## src/rtl/arith_seq_divider.sv

```systemverilog
// Iterative restoring divider: one quotient bit per clock, valid/ready on both sides.
// Define ARITH_DIV_SIGNED_EN for two's-complement operands (truncate toward zero).
module arith_seq_divider #(
    parameter int DW = 16,
    parameter int VW = 8
) (
    input  logic          clk,
    input  logic          rst_n,
    input  logic          in_valid,
    output logic          in_ready,
    input  logic [DW-1:0] dividend,
    input  logic [VW-1:0] divisor,
    output logic          out_valid,
    input  logic          out_ready,
    output logic [DW-1:0] quotient,
    output logic [VW-1:0] remainder,
    output logic          div_by_zero
);

    localparam int CW = (DW > 1) ? $clog2(DW) : 1;

    typedef enum logic [1:0] {IDLE, CALC, DONE} state_t;

    state_t        state_q, state_d;
    logic [CW-1:0] cnt_q, cnt_d;
    logic [DW-1:0] shf_q, shf_d;   // dividend bits leave at MSB, quotient bits enter at LSB
    logic [VW-1:0] dvs_q, dvs_d;
    logic [VW:0]   part_q, part_d;
    logic [DW-1:0] quo_q, quo_d;
    logic [VW-1:0] rem_q, rem_d;
    logic          dbz_q, dbz_d;

    logic [VW:0]   shifted;
    logic [VW+1:0] diff;
    logic          qbit;
    logic [VW:0]   part_next;
    logic [DW-1:0] q_next;
    logic [DW-1:0] acc_dvd;
    logic [VW-1:0] acc_dvs;
    logic [DW-1:0] fin_quo;
    logic [VW-1:0] fin_rem;
    logic          accept;

    assign accept    = (state_q == IDLE) && in_valid;

    assign shifted   = {part_q[VW-1:0], shf_q[DW-1]};
    assign diff      = {1'b0, shifted} - {2'b00, dvs_q};
    assign qbit      = ~diff[VW+1];
    assign part_next = qbit ? diff[VW:0] : shifted;
    assign q_next    = {shf_q[DW-2:0], qbit};

`ifdef ARITH_DIV_SIGNED_EN
    logic negq_q, negr_q;

    // Divide magnitudes; signs are reapplied on the last step.
    assign acc_dvd = dividend[DW-1] ? -dividend : dividend;
    assign acc_dvs = divisor[VW-1]  ? -divisor  : divisor;
    assign fin_quo = negq_q ? -q_next : q_next;
    assign fin_rem = negr_q ? -part_next[VW-1:0] : part_next[VW-1:0];

    always_ff @(posedge clk or negedge rst_n) begin
        if (!rst_n) begin
            negq_q <= 1'b0;
            negr_q <= 1'b0;
        end else if (accept) begin
            negq_q <= dividend[DW-1] ^ divisor[VW-1];
            negr_q <= dividend[DW-1];
        end
    end
`else
    assign acc_dvd = dividend;
    assign acc_dvs = divisor;
    assign fin_quo = q_next;
    assign fin_rem = part_next[VW-1:0];
`endif

    always_comb begin
        state_d   = state_q;
        cnt_d     = cnt_q;
        shf_d     = shf_q;
        dvs_d     = dvs_q;
        part_d    = part_q;
        quo_d     = quo_q;
        rem_d     = rem_q;
        dbz_d     = dbz_q;
        in_ready  = 1'b0;
        out_valid = 1'b0;
        case (state_q)
            IDLE: begin
                in_ready = 1'b1;
                if (in_valid) begin
                    shf_d  = acc_dvd;
                    dvs_d  = acc_dvs;
                    part_d = '0;
                    cnt_d  = CW'(DW - 1);
                    if (divisor == '0) begin
                        quo_d   = '1;
                        rem_d   = dividend[VW-1:0];
                        dbz_d   = 1'b1;
                        state_d = DONE;
                    end else begin
                        dbz_d   = 1'b0;
                        state_d = CALC;
                    end
                end
            end
            CALC: begin
                shf_d  = q_next;
                part_d = part_next;
                cnt_d  = cnt_q - CW'(1);
                if (cnt_q == '0) begin
                    cnt_d   = '0;
                    quo_d   = fin_quo;
                    rem_d   = fin_rem;
                    state_d = DONE;
                end
            end
            DONE: begin
                out_valid = 1'b1;
                if (out_ready) state_d = IDLE;
            end
            default: state_d = IDLE;
        endcase
    end

    always_ff @(posedge clk or negedge rst_n) begin
        if (!rst_n) begin
            state_q <= IDLE;
            cnt_q   <= '0;
            shf_q   <= '0;
            dvs_q   <= '0;
            part_q  <= '0;
            quo_q   <= '0;
            rem_q   <= '0;
            dbz_q   <= 1'b0;
        end else begin
            state_q <= state_d;
            cnt_q   <= cnt_d;
            shf_q   <= shf_d;
            dvs_q   <= dvs_d;
            part_q  <= part_d;
            quo_q   <= quo_d;
            rem_q   <= rem_d;
            dbz_q   <= dbz_d;
        end
    end

    assign quotient    = quo_q;
    assign remainder   = rem_q;
    assign div_by_zero = dbz_q;

endmodule

```

## config.mk

```make
export PLATFORM = asap7
export DESIGN_NAME = arith_seq_divider
export DESIGN_NICKNAME = d
export VERILOG_FILES = /design/src/rtl/arith_seq_divider.sv
export SDC_FILE = /design/constraint.sdc
export NUM_CORES = 1
export LEC_CHECK = 0
export ABC_AREA = 1
export BUFFER_PORTS_ARGS = -buffer_cell BUFx2_ASAP7_75t_R
export CORE_MARGIN = 1
export CORE_UTILIZATION = 45
export CORNER = BC
export CTS_BUF_LIST = BUFx16f_ASAP7_75t_R
export CTS_CLUSTER_SIZE = 16
export DETAILED_ROUTE_END_ITERATION = 10
export GPL_TIMING_DRIVEN = 0
export PLACE_DENSITY = 0.69
export SLEW_MARGIN = 20
export SYNTH_ARGS = -nofsm -noshare
export SYNTH_HDL_FRONTEND = slang
export SYNTH_SLANG_ARGS = --single-unit
```

## constraint.sdc

```tcl
# times in ps, capacitances in fF
create_clock -name clk -period 210 [get_ports clk]
set_input_delay 10.5 -clock clk [delete_from_list [all_inputs] [get_ports clk]]
set_output_delay 10.5 -clock clk [all_outputs]
set_load 0.5 [all_outputs]
```

==> impl_metrics.py, run 1 <==
metrics = {
    "run_status": {
        "status": "finished, violations left",
        "violations": "negative setup slack",
    },
    "routing": {
        "wl_per_cell_um": 1.620,
        "viasPerCell": 5.991,
        "dr.pass1.iters": 3,
        "wl_mm": 1.103,
        "drt_iter0_drc": 114,
        "vias": 4080,
        "ant_nets": 0,
        "drc": 0,
    },
    "die": {
        "die_w_um": 13.07,
        "fp-row-count": 40,
        "die_h_um": 13.07,
        "start_util": 0.4632,
        "core_area_sq_um": 119.0,
        "die_area_sq_um": 170.7,
        "io_pins": 55,
    },
    "yosys": {
        "synthTopCellsByCount": "INVx1, DFFASRHQNx1, NAND2x1, NOR2x1, AO21x1",
        "synthesis.area_sq_um": 55.11,
        "synthCells": 421,
        "netlist.area_leader.share": 0.4333,
        "synth_most_common_cell": "INVx1",
        "ys_warn_count": 1,
        "synth_seq_area_share": 0.4333,
        "synth_top_area_cell": "DFFASRHQNx1",
        "async_flop_share": 1.000,
        "avgSynthCellArea_sq_um": 0.1309,
        "ys.flop_type": "DFFASRHQNx1",
        "ys_ff_latch": 63,
        "yosysUniqueCellTypes": 30,
        "yosys-top-cells-area": "DFFASRHQNx1, NAND2x1, NOR2x1",
    },
    "global_routing": {
        "grt_usage": 0.08358,
        "grt_pass1_wl_mm": 1.800,
        "grt_pass1_vias": 3900,
        "grt_max_degree": 64,
        "globalRouteOverflowTotal": 0,
    },
    "worst_setup_path": {
        "slowest_stage": "DFFASRHQNx1",
        "crit_chain": "BUFx3, NOR2x2, NOR2x1, NAND2x1, NOR2x1, AOI21x1, BUFx3, AND2x2, OAI21x1, NAND2x1",
        "cp-end-kind": "flip-flop",
        "crit_buf_inv": 2,
        "slowest_delay_ps": 51,
        "critPathMaxFanout": 5,
        "cp-start-kind": "flip-flop",
        "crit_family": "simple AND/OR/NAND/NOR gates",
        "cp.required_ps": 231,
        "cp.arrival_ps": 233,
        "crit_type": "reg2reg",
    },
    "sta": {
        "skew_ps": 2.878,
        "worst_slack_ps": -1.752,
        "final.min_clock_period_ps": 211.8,
        "hold_viol_final": 0,
        "hold_slack_ps": 1.087,
        "fmax_mhz": 4723,
        "finalSetupViolCount": 1,
        "slew_violations": 0,
        "rsz0062_at_grt": "yes",
        "worstMarginPinSlew_ps": 217.1,
        "slew_headroom": 0.3216,
        "min_period_over_period": 1.008,
    },
    "hold_path": {
        "hp-class": "in2reg",
    },
    "layout": {
        "utilization": 0.6037,
        "fin_nets": 625,
        "seq_area_sq_um": 23.88,
        "antennaDiodeCount": 0,
        "fin_cells": 681,
        "multiInputGateArea_sq_um": 26.46,
        "drive_above_1_share": 0.3228,
        "syn2layout_area_growth_pct": 30.32,
        "fillers": 669,
    },
    "power": {
        "p_int_w": 0.002200,
        "vdd_ir_drop_max_mv": 18.52,
        "p_clk_frac": 0.171,
        "power.share.switching": 0.4117,
        "p_sw_w": 0.001540,
        "cellPowerDensity_mw_per_mm2": 52080,
        "leakage_nw": 38.03,
        "p_seq_frac": 0.247,
        "p_comb_frac": 0.582,
    },
    "clocking": {
        "cts_tree": "done",
        "cts_root_buf": "BUFx16f",
        "clock_sinks": 63,
        "clk_pin_slew_ps": 8,
        "clock_latency_ps": 37,
        "htree_levels": 3,
        "cts-buffers-inserted": 9,
        "cts_buffer_depth": 2,
    },
    "run": {
        "drv_cap": 0,
    },
    "placement": {
        "dpl.hpwl_um": 809.2,
        "port_buffers": 54,
        "dpl.cell_count": 617,
        "gp_congestion": 0.5375,
    },
}
==> worst min-delay path, delay by kind of cell <==
kind / cells / cell delay, ps
buffers and inverters: 2 / 23
AO/OA/AOI/OAI: 1 / 14
==> power groups by stage <==
stage | clock network (W) | registers, W | logic, W
after floorplan | 0 | 0.000929 | 0.00166
after global placement | 0 | 0.000947 | 0.00192
after detailed placement | 0 | 0.000951 | 0.00193
after CTS | 0.000646 | 0.000925 | 0.00205
after global routing | 0.000662 | 0.000938 | 0.00228
final | 0.000641 | 0.000923 | 0.00218
==> state kept, by name, indices dropped and copies added, names as in the netlist <==
signal / count
cnt_q: 4
shf_q: 16
part_q: 8
div_by_zero: 1
dvs_q: 8
state_q: 2
quotient: 16
remainder: 8
==> per-stage QoR <==
stage	setup slack [ps]	setup TNS (ps)	total power, W	instance area (sq um)
2_1_floorplan	-0.1922	-0.1922	0.002587	57.82
3_3_place_gp	-17.48	-334.1	0.002863	64.09
3_5_place_dp	-18.49	-400.7	0.002884	64.09
4_1_cts	0.2415	0	0.003621	70.07
5_1_grt	-6.897	-59.28	0.003882	71.82
6_report	-1.752	-1.752	0.003740	71.82
==> cell families (layout without fill, tap and decap cells) <==
| group | count (synthesis) | in the layout | share of synthesized area |
|---|---|---|---|
| other cells | 1 | 63 | 0.0007937 |
| fa+ha+maj | 1 | 1 | 0.003704 |
| compound gates | 107 | 107 | 0.2026 |
| simple gates | 146 | 146 | 0.2399 |
| flops | 63 | 63 | 0.4333 |
| buf+inv | 93 | 211 | 0.08995 |
| xor+xnor | 10 | 10 | 0.02963 |
==> layer usage <==
| layer | global-route usage | up-vias | wire length (um) |
|---|---|---|---|
| M1 | - | 1598 | - |
| M2 | 0.1964 | 2226 | 433 |
| M3 | 0.1598 | 211 | 523 |
| M4 | 0.02333 | 45 | 100 |
| M5 | 0.03270 | 0 | 45 |
| M6 | 0 | 0 | 0 |
| M7 | 0 | - | 0 |
==> what timing repair did <==
| item | in CTS | in global routing |
|---|---|---|
| setup buffers | 15 | 16 |
| endpoints found under the setup margin | 41 | 17 |
| hold buffers | 16 | 1 |
| endpoints found under the hold margin | 12 | 1 |
| resized for setup | 2 | 7 |
| pin swaps | 4 | 12 |
==> cell type report <==
type / count / share of cell area
inverter: 77 / 0.04974
clock inverter: 7 / 0.008120
tap: 80 / 0.03248
tie: 63 / 0.03837
sequential: 63 / 0.3325
multi-input combinational: 264 / 0.3685
timing repair buffer: 102 / 0.1098
buffer: 16 / 0.02030
clock buffer: 9 / 0.04019
==> placed cells by master (no fill, tap or decap) <==
cell / n
OA21x2: 4
BUFx6f: 3
BUFx2: 81
INVx1: 67
AND2x2: 18
AO21x1: 45
FAx1: 1
NOR2x2: 4
BUFx16f: 9
INVx2: 9
INVx5: 3
INVx3: 3
OA211x2: 9
AOI22x1: 1
XOR2x2: 4
NAND3x1: 1
NAND2x2: 1
OA22x2: 1
OAI21x1: 19
NAND2x1: 47
BUFx3: 33
XNOR2x1: 2
BUFx4f: 1
NOR2x1: 48
DFFASRHQNx1: 63
AOI21x1: 27
AO32x1: 1
XNOR2x2: 4
AND3x1: 20
AND2x4: 5
OR4x1: 2
TIEHIx1: 63
INVx4: 2
==> worst paths after layout <==
check	depth (start not counted)	to	from	slack, ps
setup / recovery	10	part_q[1]	dvs_q[6]	-2
max in group asynchronous	1	shf_q[4]	rst_n	150
hold reg to reg	1	quotient[5]	quotient[5]	39
hold / removal	3	dvs_q[6]	divisor[6]	1
setup reg to reg	10	part_q[1]	dvs_q[6]	-2
min in group asynchronous	1	dvs_q[3]	rst_n	13
Note: power is estimated with default switching activity, not from simulation.
==> run 2, diff against run 1 <==
Settings changed: REMOVE_ABC_BUFFERS set to 1.
Clock period 210 ps to 175 ps, I/O delays scaled along.
==> run 2 against run 1 <==
- the run still ends with negative setup slack unresolved
- register-to-register slack got worse by 32 ps
- maximum frequency up 1.5%
- sequential power is 19% higher
- largest power group unchanged
- clock power up 14%
- via count grew 3.1%
- sequential share of layout area shrank 1.6 points
- final area is 5.0% higher
- critical path depth is 1 lower
- power up 28%
- first-iteration DRC count shrank 47%
- global-route usage increased by 0.33 points
==> impl_metrics.py, run 2 (synthesis gave the netlist of run 1 again) <==
metrics = {
    "die": {
        "io_pins": 55,
        "start_util": 0.4632,
        "core_area_sq_um": 119.0,
        "fp-row-count": 40,
        "die_w_um": 13.07,
        "die_h_um": 13.07,
        "die_area_sq_um": 170.7,
    },
    "layout": {
        "multiInputGateArea_sq_um": 27.08,
        "antennaDiodeCount": 0,
        "fin_cells": 700,
        "drive_above_1_share": 0.3516,
        "fin_nets": 645,
        "finish.instance_area_sq_um": 75.44,
        "final_common_cell": "BUFx2",
        "final_cell_mix": "BUFx2, INVx1, DFFASRHQNx1, TIEHIx1, NOR2x1",
        "fillers": 609,
        "seq_area_sq_um": 23.88,
        "syn2layout_area_growth_pct": 36.88,
    },
    "routing": {
        "wl_per_cell_um": 1.660,
        "wl_mm": 1.162,
        "drc": 0,
        "viasPerCell": 6.007,
        "ant_nets": 0,
        "dr.pass1.iters": 4,
        "vias": 4205,
        "drt_iter0_drc": 60,
    },
    "run": {
        "drv_cap": 0,
    },
    "clocking": {
        "cts_tree": "done",
        "clock_sinks": 63,
        "clk_pin_slew_ps": 8,
        "clock_latency_ps": 37,
        "cts-buffers-inserted": 9,
        "cts_buffer_depth": 2,
        "cts_root_buf": "BUFx16f",
        "htree_levels": 3,
    },
    "sta": {
        "tns_ps": -731.4,
        "slew_headroom": 0.1968,
        "worstMarginPinSlew_ps": 257.0,
        "finalSetupViolCount": 34,
        "rsz0062_at_grt": "yes",
        "final.min_clock_period_ps": 208.6,
        "skew_ps": 3.163,
        "min_period_over_period": 1.192,
        "hold_slack_ps": 1.994,
        "hold_viol_final": 0,
        "slew_violations": 0,
        "worst_slack_ps": -33.58,
        "fmax_mhz": 4794,
    },
    "placement": {
        "gp_congestion": 0.5264,
        "dp_slack_ps": -202.2,
        "place_area_sq_um": 63.00,
        "dpl.hpwl_um": 731.2,
        "port_buffers": 54,
        "dpl.cell_count": 603,
    },
    "global_routing": {
        "grt_usage": 0.08689,
        "globalRouteOverflowTotal": 0,
        "grt_max_degree": 64,
        "grt_pass1_wl_mm": 1.879,
        "grt_pass1_vias": 4039,
    },
    "worst_setup_path": {
        "critPathMaxFanout": 8,
        "cp-start-kind": "flip-flop",
        "cp.arrival_ps": 230,
        "cp.required_ps": 196,
        "cp-end-kind": "flip-flop",
        "crit_type": "reg2reg",
    },
    "power": {
        "leakage_nw": 41.90,
        "vdd_ir_drop_max_mv": 24.03,
        "cellPowerDensity_mw_per_mm2": 63340,
    },
    "run_status": {
        "status": "finished, violations left",
        "violations": "negative setup slack",
    },
    "hold_path": {
        "hp-class": "in2reg",
    },
}
[run 2: cell types whose count changed in the layout (fill, tap and decap cells not counted), moves of 4 or more]
cell / before / now
BUFx3: 33 / 41
BUFx6f: 3 / 10
BUFx12f: 0 / 5
BUFx2: 81 / 77
NAND2x1: 47 / 43
NAND2x2: 1 / 5
[run 2: cell type report]
class	instances	area share
clock buffer	9	0.03827
clock inverter	6	0.005025
inverter	77	0.04928
multi-input combinational	265	0.3589
sequential	63	0.3166
tap	80	0.03092
tie	63	0.03653
timing repair buffer	135	0.1618
timing repair inverter	2	0.002706
[run 2: critical path, stage by stage (launching register included)]
cell and delay, ps:
DFFASRHQNx1 52, INVx1 17, NOR2x1 15, OAI21x1 16, OAI21x1 13, AOI21x1 19, BUFx6f 19, AND2x4 15
OAI21x1 11, NAND2x1 10
[run 2: power by group]
| part | switching, W | internal (W) | total (W) |
|---|---|---|---|
| Sequential | 0.000186 | 0.000919 | 0.00110 |
| Clock | 0.000254 | 0.000478 | 0.000732 |
| Combinational | 0.00149 | 0.00145 | 0.00294 |
| Total | 0.00193 | 0.00285 | 0.00478 |
[run 2: metrics by stage]
stage	util	total power [W]
floorplan	-	0.003024
global route	0.6341	0.004944
global placement	0.5266	0.003332
CTS	0.6235	0.004662
detailed placement	0.5295	0.003386
finish	0.6341	0.004778
[run 2: path summary, 6_finish.rpt]
| check | start | end | slack [ps] | cells past startpoint |
|---|---|---|---|---|
| min reg2reg | quotient[5] | quotient[5] | 39 | 1 |
| min | dividend[1] | remainder[1] | 2 | 4 |
| max in group asynchronous | rst_n | part_q[3] | 106 | 1 |
| max | dvs_q[4] | part_q[4] | -34 | 9 |
| min in group asynchronous | rst_n | dvs_q[6] | 3 | 1 |
| max reg2reg | dvs_q[4] | part_q[4] | -34 | 9 |
[run 2: what timing repair did]
| item | 4_1_cts | 5_1_grt |
|---|---|---|
| hold buffers | 23 | 0 |
| setup buffers | 49 | 4 |
| gates resized for setup | 35 | 14 |
| gates cloned | 3 | 3 |
| pin swaps | 37 | 17 |
| endpoints found under the setup margin | 53 | 47 |
| endpoints found under the hold margin | 13 | 0 |
[run 2: metal layers]
metal | track usage | wire [um] | vias up
M7 | 0 | 0 | -
M2 | 0.1968 | 430 | 2294
M4 | 0.01857 | 103 | 45
M1 | - | - | 1639
M6 | 0 | 0 | 0
M3 | 0.1778 | 582 | 227
M5 | 0.03221 | 45 | 0
